[src/rtl/snoop_pkg.sv]
// Shared definitions for the MSI snooping bus: arbiter states,
// default sizes and bus message field positions.
package snoop_pkg;

   localparam int N_REQ_DEF   = 3;
   localparam int BUS_W_DEF   = 9;
   localparam int TIMEOUT_DEF = 15;

   // Bus message layout: op in [8:7], tag/address in [6:0]
   localparam int OP_MSB  = 8;
   localparam int OP_LSB  = 7;
   localparam int TAG_MSB = 6;
   localparam int TAG_LSB = 0;

   typedef enum logic [2:0] {
      S_IDLE,
      S_BCAST,
      S_SNOOP,
      S_FLUSH_WAIT,
      S_MEM_WAIT,
      S_DONE
   } state_t;

   function automatic logic is_wait(input state_t s);
      return (s == S_FLUSH_WAIT) || (s == S_MEM_WAIT);
   endfunction

endpackage

[src/rtl/snoop_bus_arbiter_rr_picker.sv]
// Round-robin requester select: first set req bit scanning
// upward from last_winner+1, wrapping modulo N_REQ.
module rr_picker
   import snoop_pkg::*;
#(
   parameter int N_REQ = N_REQ_DEF,
   localparam int IDX_W = (N_REQ > 1) ? $clog2(N_REQ) : 1
) (
   input  logic [N_REQ-1:0] i_req,
   input  logic [IDX_W-1:0] i_last,
   output logic [N_REQ-1:0] o_win,
   output logic [IDX_W-1:0] o_win_idx,
   output logic             o_any
);

   // Scan offsets 1..N_REQ so the last winner is checked last
   always_comb begin
      logic             found;
      int               idx;
      logic [IDX_W-1:0] idx_v;
      o_win     = '0;
      o_win_idx = '0;
      o_any     = |i_req;
      found     = 1'b0;
      idx       = 0;
      idx_v     = '0;
      for (int k = 1; k <= N_REQ; k++) begin
         idx = int'(i_last) + k;
         if (idx >= N_REQ) idx = idx - N_REQ;
         idx_v = IDX_W'(idx);
         if (!found && i_req[idx_v]) begin
            found        = 1'b1;
            o_win[idx_v] = 1'b1;
            o_win_idx    = idx_v;
         end
      end
   end

endmodule

[src/rtl/snoop_bus_arbiter.sv]
// Snooping bus arbiter: round-robin grant, broadcast, snoop, memory wait.
// Optional macro ARB_TIMEOUT_EN adds a wait-state timeout with err pulse.
module snoop_bus_arbiter
   import snoop_pkg::*;
#(
   parameter int N_REQ   = N_REQ_DEF,
   parameter int BUS_W   = BUS_W_DEF,
   parameter int TIMEOUT = TIMEOUT_DEF
) (
   input  logic                   i_clock,
   input  logic                   i_reset,
   input  logic [N_REQ-1:0]       i_req,
   input  logic [N_REQ*BUS_W-1:0] i_msg_in,
   input  logic [N_REQ-1:0]       i_flush,
   input  logic                   i_mem_ack,
   output logic [N_REQ-1:0]       o_grant,
   output logic [BUS_W-1:0]       o_bus_out,
   output logic                   o_bus_valid,
   output logic                   o_snoop_phase,
   output logic [N_REQ-1:0]       o_done,
   output logic                   o_busy,
   output logic                   o_err
);

   localparam int IDX_W = (N_REQ > 1) ? $clog2(N_REQ) : 1;

   state_t           r_state;
   state_t           w_next;
   logic [N_REQ-1:0] r_grant;
   logic [N_REQ-1:0] w_win;
   logic [N_REQ-1:0] w_flush_m;
   logic [IDX_W-1:0] r_win_idx;
   logic [IDX_W-1:0] r_last;
   logic [IDX_W-1:0] w_win_idx;
   logic [BUS_W-1:0] r_bus;
   logic             w_any;
   logic             w_tmo;

   rr_picker #(
      .N_REQ (N_REQ)
   ) u_pick (
      .i_req     (i_req),
      .i_last    (r_last),
      .o_win     (w_win),
      .o_win_idx (w_win_idx),
      .o_any     (w_any)
   );

   // The owner's own flush bit is meaningless and is dropped
   assign w_flush_m = i_flush & ~r_grant;

   // State register
   always_ff @(posedge i_clock) begin
      if (i_reset) r_state <= S_IDLE;
      else         r_state <= w_next;
   end

   // Next-state decode
   always_comb begin
      w_next = r_state;
      unique case (r_state)
         S_IDLE:       if (w_any) w_next = S_BCAST;
         S_BCAST:      w_next = S_SNOOP;
         S_SNOOP:      w_next = (|w_flush_m) ? S_FLUSH_WAIT
                                             : S_MEM_WAIT;
         S_FLUSH_WAIT: begin
            if (i_mem_ack)  w_next = S_MEM_WAIT;
            else if (w_tmo) w_next = S_DONE;
         end
         S_MEM_WAIT:   if (i_mem_ack || w_tmo) w_next = S_DONE;
         S_DONE:       w_next = S_IDLE;
         default:      w_next = S_IDLE;
      endcase
   end

   // Grant, latched message and round-robin history
   always_ff @(posedge i_clock) begin
      if (i_reset) begin
         r_grant   <= '0;
         r_bus     <= '0;
         r_win_idx <= '0;
         r_last    <= IDX_W'(N_REQ - 1);
      end else if (r_state == S_IDLE && w_any) begin
         r_grant   <= w_win;
         r_win_idx <= w_win_idx;
         r_bus     <= i_msg_in[w_win_idx*BUS_W +: BUS_W];
      end else if (r_state == S_DONE) begin
         r_grant <= '0;
         r_last  <= r_win_idx;
      end
   end

`ifdef ARB_TIMEOUT_EN
   localparam int CNT_W = $clog2(TIMEOUT + 1);

   logic [CNT_W-1:0] r_cnt;
   logic             r_err;

   assign w_tmo = (r_cnt == CNT_W'(TIMEOUT - 1)) && !i_mem_ack;

   // Wait counter, cleared whenever the state changes
   always_ff @(posedge i_clock) begin
      if (i_reset)                r_cnt <= '0;
      else if (w_next != r_state) r_cnt <= '0;
      else if (is_wait(r_state))  r_cnt <= r_cnt + 1'b1;
   end

   // Error flag lines up with the DONE cycle it forces
   always_ff @(posedge i_clock) begin
      if (i_reset) r_err <= 1'b0;
      else         r_err <= is_wait(r_state) && w_tmo;
   end

   assign o_err = r_err;
`else
   logic w_unused_tmo;

   assign w_unused_tmo = (TIMEOUT > 0);
   assign w_tmo        = 1'b0;
   assign o_err        = 1'b0;
`endif

   assign o_grant       = r_grant;
   assign o_bus_out     = r_bus;
   assign o_bus_valid   = (r_state == S_BCAST);
   assign o_snoop_phase = (r_state == S_SNOOP);
   assign o_done        = (r_state == S_DONE) ? r_grant : '0;
   assign o_busy        = (r_state != S_IDLE);

endmodule

[config.mk]
export PLATFORM = asap7
export DESIGN_NAME = snoop_bus_arbiter
export DESIGN_NICKNAME = d
export VERILOG_FILES = /design/src/rtl/snoop_pkg.sv /design/src/rtl/snoop_bus_arbiter_rr_picker.sv /design/src/rtl/snoop_bus_arbiter.sv
export SDC_FILE = /design/constraint.sdc
export NUM_CORES = 1
export LEC_CHECK = 0
export BUFFER_PORTS_ARGS = -buffer_cell BUFx4_ASAP7_75t_R
export CAP_MARGIN = 20
export CORE_MARGIN = 1
export CORE_UTILIZATION = 40
export CORNER = WC
export CTS_BUF_LIST = BUFx4_ASAP7_75t_R
export CTS_CLUSTER_SIZE = 12
export DETAILED_ROUTE_END_ITERATION = 7
export GPL_TIMING_DRIVEN = 0
export PLACE_DENSITY = 0.76
export SETUP_SLACK_MARGIN = 5.0
export SLEW_MARGIN = 20
export SYNTH_ARGS = -nofsm -noshare
export SYNTH_HDL_FRONTEND = slang
export SYNTH_HIERARCHICAL = 1
export SYNTH_MINIMUM_KEEP_SIZE = 0
export SYNTH_SLANG_ARGS = --single-unit
[constraint.sdc]
# times in ps, capacitances in fF
create_clock -name i_clock -period 620 [get_ports i_clock]
set_clock_uncertainty 20 [all_clocks]
set_input_delay 124 -clock i_clock [delete_from_list [all_inputs] [get_ports i_clock]]
set_output_delay 124 -clock i_clock [all_outputs]
set_load 1 [all_outputs]
==> results of run 1 <==
logic make-up after synthesis:
group	count (synthesis)
DFF	19
buffers and inverters	38
AOI/OAI and AO/OA	54
and+or+nand+nor	53
other	1
metal layers:
metal / up-vias / wire, um / GRT usage / part of all wire
M4: 37 / 27 / 0.0213 / 0.071
M2: 732 / 155 / 0.137 / 0.41
M3: 81 / 160 / 0.108 / 0.42
M5: 0 / 38 / 0.0469 / 0.10
M7: - / 0 / 0 / 0
M1: 666 / - / - / -
M6: 0 / 0 / 0 / 0
critical path, cell delays in order, from the launching register on:
cell,delay [ps]
DFFHQNx1,89
INVx1,46
NAND3x1,19
OA211x2,57
BUFx6f,28
BUFx2,28
INVx1,44
BUFx2,64
AND3x1,43
AO21x1,27
OA21x2,32
flip-flops by register name, indices dropped and copies added, names as in the netlist:
signal	flops
o_bus_out	9
o_grant	3
r_last	2
r_state	3
r_win_idx	2
synth_stat cells (all sizes together):
master	count
INV	23
OA21	23
AND3	22
AO21	21
DFFHQN	19
AND2	15
BUF	15
NAND2	7
OA211	5
OR3	3
AND4	2
AO222	1
AOI211	1
AOI21	1
AOI221	1
NAND3	1
NOR2	1
NOR3	1
OAI21	1
OR4	1
TIELO	1
layout make-up:
| cell class | instances | area (um^2) |
|---|---|---|
| buffer | 15 | 1.39 |
| clock buffer | 3 | 0.306 |
| clock inverter | 1 | 0.0583 |
| fill | 277 | 20.0 |
| inverter | 23 | 1.05 |
| multi-input combinational | 107 | 10.7 |
| sequential | 19 | 5.54 |
| tap | 50 | 1.46 |
| tie | 1 | 0.0437 |
| timing repair buffer | 53 | 5.41 |
power groups by stage:
stage / clock network (mW) / logic (mW) / registers, mW
floorplan: 0 / 0.0360 / 0.0412
global placement: 0 / 0.0521 / 0.0414
detailed placement: 0 / 0.0522 / 0.0415
CTS: 0.0162 / 0.0524 / 0.0404
global route: 0.0170 / 0.0547 / 0.0406
finish: 0.0160 / 0.0521 / 0.0404
how the worst min path moves through the flow:
stage | from | end | slack (ps) | depth (start not counted)
2_1_floorplan | r_last[1]$_SDFFE_PP1P_ | r_last[1]$_SDFFE_PP1P_ | 81 | 2
3_3_place_gp | r_last[1]$_SDFFE_PP1P_ | r_last[1]$_SDFFE_PP1P_ | 86 | 2
3_5_place_dp | r_last[1]$_SDFFE_PP1P_ | r_last[1]$_SDFFE_PP1P_ | 85 | 2
4_1_cts | i_reset | r_state[2]$_SDFFE_PP0P_ | 53 | 2
5_1_grt | i_reset | r_state[2]$_SDFFE_PP0P_ | 52 | 2
6_report | i_reset | r_state[2]$_SDFFE_PP0P_ | 53 | 2
stage by stage:
step                setup slack (ps)  std cells
floorplan                        135        165
global placement                74.0        268
detailed placement              74.1        268
CTS                              106        272
global route                    81.6        272
finish                           105        272
==> results.ini, run 1 <==
[run_status]
outcome=finished clean

[logic_synthesis]
syn_avg_cell_area_um2=0.113
synthSimpleGateAreaFrac=0.274
synth_compound_area_frac=0.297
netlist_top_cells_area=DFFHQNx1 (30%), OA21x2 (13%), AO21x1 (9.8%), AND3x1 (9.4%), AND2x2 (6.6%)
synth_seq_cells=19
synth_cell_type_count=28
synth_comb_area_leader=compound AO/OA/AOI/OAI gates
synth_nets=201
yosys_warnings=33
synthCells=165
synth-adder-area-share=0
synthXorXnorAreaFrac=0
synth_top_area_share=0.296
netlist_area_um2=18.7
seq_area_frac_synth=0.296
yosys.area.top_type=DFFHQNx1

[route]
drc=0
vias=1516
firstDrtPassIters=2
via_per_inst=5.57
drt_iter0_markers=21
drt_wl_total_um=381
ant_nets=0
post_drt_wl_per_cell_um=1.40

[power]
p_leak_nw=364
power_frac_comb=0.480
clkPwrFrac=0.148
pwr-share-seq=0.372
p_int_mw=0.0763
ir_drop_v=0.000934
swShare=0.293
power.switching_mw=0.0317
fin_total_pwr_mw=0.108
pwr_density_cell_nw_per_um2=4180

[final_layout]
layout.cells.most_common=BUFx4
fin_util=0.564
drive_gt1_frac=0.545
nets=259
final_cell_mix=BUFx4 (56), OA21x2 (23), INVx1 (22), AO21x1 (21), AND3x1 (20)
design_area_um2=25.9
area_growth_pct=38.7
diodes=0

[clocking]
ctsRootBufferMaster=BUFx4
htree_num_levels=1
cts_hold_buf=0
postCtsSetupBuffers=0
cts_sinks=19
cts_resized=0
cts_buffers=3
clkTransAtPathRegs_ps=32
clockBufferDepth=2
cts_tree=done
clock_latency_ps=74

[flow_run]
cap_violations=0

[setup_path]
start_kind=register
cp_max_fo=10
r2r-end=o_bus_out[4]$_SDFFE_PP0P_
crit_start=r_last[1]$_SDFFE_PP1P_
cp_data_arrival_time_ps=552
cp-end-kind=register
rr_startpoint=r_last[1]$_SDFFE_PP1P_
rr_worst_depth=10
crit_type=reg -> reg
r2r_setup_slack_ps=105
worstPathRequired_ps=657
cp-endpoint=o_bus_out[4]$_SDFFE_PP0P_

[timing]
setup_tns_ps=0
rsz0062_at_grt=no
holdWs_ps=53.1
finalSetupViolCount=0
drv_slew=0
hold_viol=0
fin_crit_ps=515
max_freq_mhz=1940
period_share=0.831
relSlewSlack=0.702
tightest_slew_ps=95.3

[die]
die_h_um=8.84
die_area_um2=78.1
num_rows=25
ios=55
core-area_um2=45.9
fp.dieW_um=8.84
initial_core_util=0.407

[place]
placed_area_um2=25.6
gp_congestion=0.487
hpwl_um=311
port-buffer-count=53

[worst_hold_path]
hold_path_class=in -> reg

[global_routing]
first_global_vias=1521
grtUsageTotal=0.0633
overflow=0
grt_max_degree=12
grt_first_pass_wirelength_um=632

Power figures use the tool's default switching activity.
==> run 2, diff against run 1 <==
==> constraint.sdc (replaced) <==
# times in ps, capacitances in fF
create_clock -name i_clock -period 480 [get_ports i_clock]
set_clock_uncertainty 20 [all_clocks]
set_input_delay 96 -clock i_clock [delete_from_list [all_inputs] [get_ports i_clock]]
set_output_delay 96 -clock i_clock [all_outputs]
set_load 1 [all_outputs]
==> run 2 against run 1 <==
Sequential power up 29%. Wire length down 1.6%. Clock power grew 29%. Sequential share of layout area decreased by 0.31 points. Critical path type is now reg -> out. Largest power group unchanged.
==> results.ini, run 2 (synthesized netlist as in run 1, its figures left out) <==
[die]
die_area_um2=78.1  ; unchanged
die_h_um=8.84  ; unchanged
initial_core_util=0.407  ; unchanged
ios=55  ; unchanged
core-area_um2=45.9  ; unchanged
num_rows=25  ; unchanged
fp.dieW_um=8.84  ; unchanged

[route]
drt_wl_total_um=375  ; -1.6%
drc=0  ; unchanged
firstDrtPassIters=2  ; unchanged
post_drt_wl_per_cell_um=1.37  ; -2.3%
drt_iter0_markers=18  ; -14%
ant_nets=0  ; unchanged
vias=1563  ; +3.1%
via_per_inst=5.70  ; +2.3%

[clocking]
cts_sinks=19  ; unchanged
cts_tree=done
cts_hold_buf=0  ; unchanged
clkTransAtPathRegs_ps=31  ; about the same
ctsRootBufferMaster=BUFx4
htree_num_levels=1  ; unchanged
clockBufferDepth=2  ; unchanged
cts_buffers=3  ; unchanged
clock_latency_ps=73  ; about the same

[power]
swShare=0.292  ; -0.000432
pwr_density_cell_nw_per_um2=5350  ; +28%
power.switching_mw=0.0412  ; +30%
p_int_mw=0.0992  ; +30%
pwr-share-seq=0.370  ; -0.002
clkPwrFrac=0.146  ; -0.002
ir_drop_v=0.00153  ; +64%
power_frac_comb=0.484  ; +0.004
p_leak_nw=373  ; +2.5%

[place]
placed_cells=268  ; unchanged
gp_congestion=0.493  ; +1.1%
port-buffer-count=53  ; unchanged
hpwl_um=313  ; +0.71%

[timing]
max_freq_mhz=2180
finalSetupViolCount=0  ; unchanged
tightest_slew_ps=99.7  ; +4.34 ps
fin_crit_ps=458
drv_slew=0  ; unchanged
period_share=0.954
rsz0062_at_grt=no
hold_viol=0  ; unchanged
relSlewSlack=0.689  ; -0.0135

[final_layout]
layout.cells.most_common=BUFx4
fillCellCount=282  ; +1.8%
multi_input_area_um2=10.8  ; +0.96%
drive_gt1_frac=0.563  ; +0.0175
fin_util=0.573  ; +0.00825
final_cell_mix=BUFx4 (56), OA21x2 (23), AO21x1 (21), AND3x1 (20)
diodes=0  ; unchanged
largest_reg_flops=9  ; unchanged
area_growth_pct=40.7
stdcell_count=274  ; +0.74%
nets=261  ; +0.77%
register_area_um2=5.54  ; unchanged

[flow_run]
cap_violations=0  ; unchanged

[setup_path]
cp_max_fo=10  ; unchanged
crit_type=reg -> out
worstPathRequired_ps=364  ; -293 ps
cp_data_arrival_time_ps=342  ; -210 ps
slowest_stage=DFFHQNx1
start_kind=register
cpPeakStageDelay_ps=89  ; about the same
cp-end-kind=output pin
path_cells=BUFx6f > INVx1 > AND3x4 > AND2x2 > BUFx4

[run_status]
outcome=finished clean

[global_routing]
grt_first_pass_wirelength_um=620  ; -1.9%
overflow=0  ; unchanged
grtUsageTotal=0.0612  ; -0.00216
first_global_vias=1482  ; -2.6%
grt_max_degree=12  ; unchanged

[worst_hold_path]
hold_path_class=in -> reg

[run 2: cell count changes in the layout (fill, tap and decap cells not counted)]
cell / delta
AND3x2: -1
BUFx3: +1
BUFx6f: +1
AND3x4: +1
INVx2: +3
INVx1: -3
[run 2: layout make-up]
class | instances | area share
clock inverters | 1 | 0.00222
clock buffers | 3 | 0.0116
flip-flops and latches | 19 | 0.211
plain buffers | 15 | 0.0560
tie cells | 1 | 0.00166
repair buffers | 55 | 0.211
inverters | 23 | 0.0416
multi-input cells | 107 | 0.410
well taps | 50 | 0.0554
[run 2: stage by stage]
stage | area, um^2 | setup WS, ps | TNS (ps) | hold WS (ps) | total power [mW]
floorplan | 18.7 | 7.30 | 0 | 70.8 | 0.0997
global placement | 25.6 | -30.6 | -254 | 90.9 | 0.121
detailed placement | 25.6 | -29.6 | -246 | 88.5 | 0.121
CTS | 26.0 | 5.29 | 0 | 25.5 | 0.141
global route | 26.3 | 5.72 | 0 | 24.5 | 0.146
finish | 26.3 | 21.9 | 0 | 25.8 | 0.141
[run 2: final timing paths]
check	endpoint	from	slack (ps)	depth (start not counted)
worst max-delay path	o_done[2]	r_state[0]$_SDFFE_PP0P_	22	5
worst min register to register	r_last[1]$_SDFFE_PP1P_	r_win_idx[1]$_SDFFE_PP0P_	91	2
worst max register to register	o_bus_out[1]$_SDFFE_PP0P_	r_last[0]$_SDFFE_PP0P_	24	11
worst min-delay path	r_state[2]$_SDFFE_PP0P_	i_reset	26	2
[run 2: metal layers]
| layer | vias up | wire [um] | GRT usage |
|---|---|---|---|
| M2 | 767 | 142 | 0.133 |
| M4 | 36 | 40 | 0.0229 |
| M3 | 90 | 156 | 0.106 |
| M7 | - | 0 | 0 |
| M6 | 0 | 0 | 0 |
| M5 | 0 | 35 | 0.0402 |
| M1 | 670 | - | - |
[run 2: timing repair]
action,CTS,global route
setup buffers,1,1
endpoints found under the setup margin,12,12
gates resized for setup,1,5
[run 2: critical path: cells and delay by family (launching register included)]
kind | cells | cell delay [ps]
AND/OR/NAND/NOR | 2 | 83
flip-flops | 1 | 89
buffers and inverters | 3 | 96
[run 2: power groups by stage]
stage | logic [mW] | clock network, mW | registers (mW)
2_1_floorplan | 0.0465 | 0 | 0.0532
3_3_place_gp | 0.0672 | 0 | 0.0535
3_5_place_dp | 0.0674 | 0 | 0.0536
4_1_cts | 0.0682 | 0.0209 | 0.0520
5_1_grt | 0.0714 | 0.0220 | 0.0524
6_report | 0.0681 | 0.0206 | 0.0521
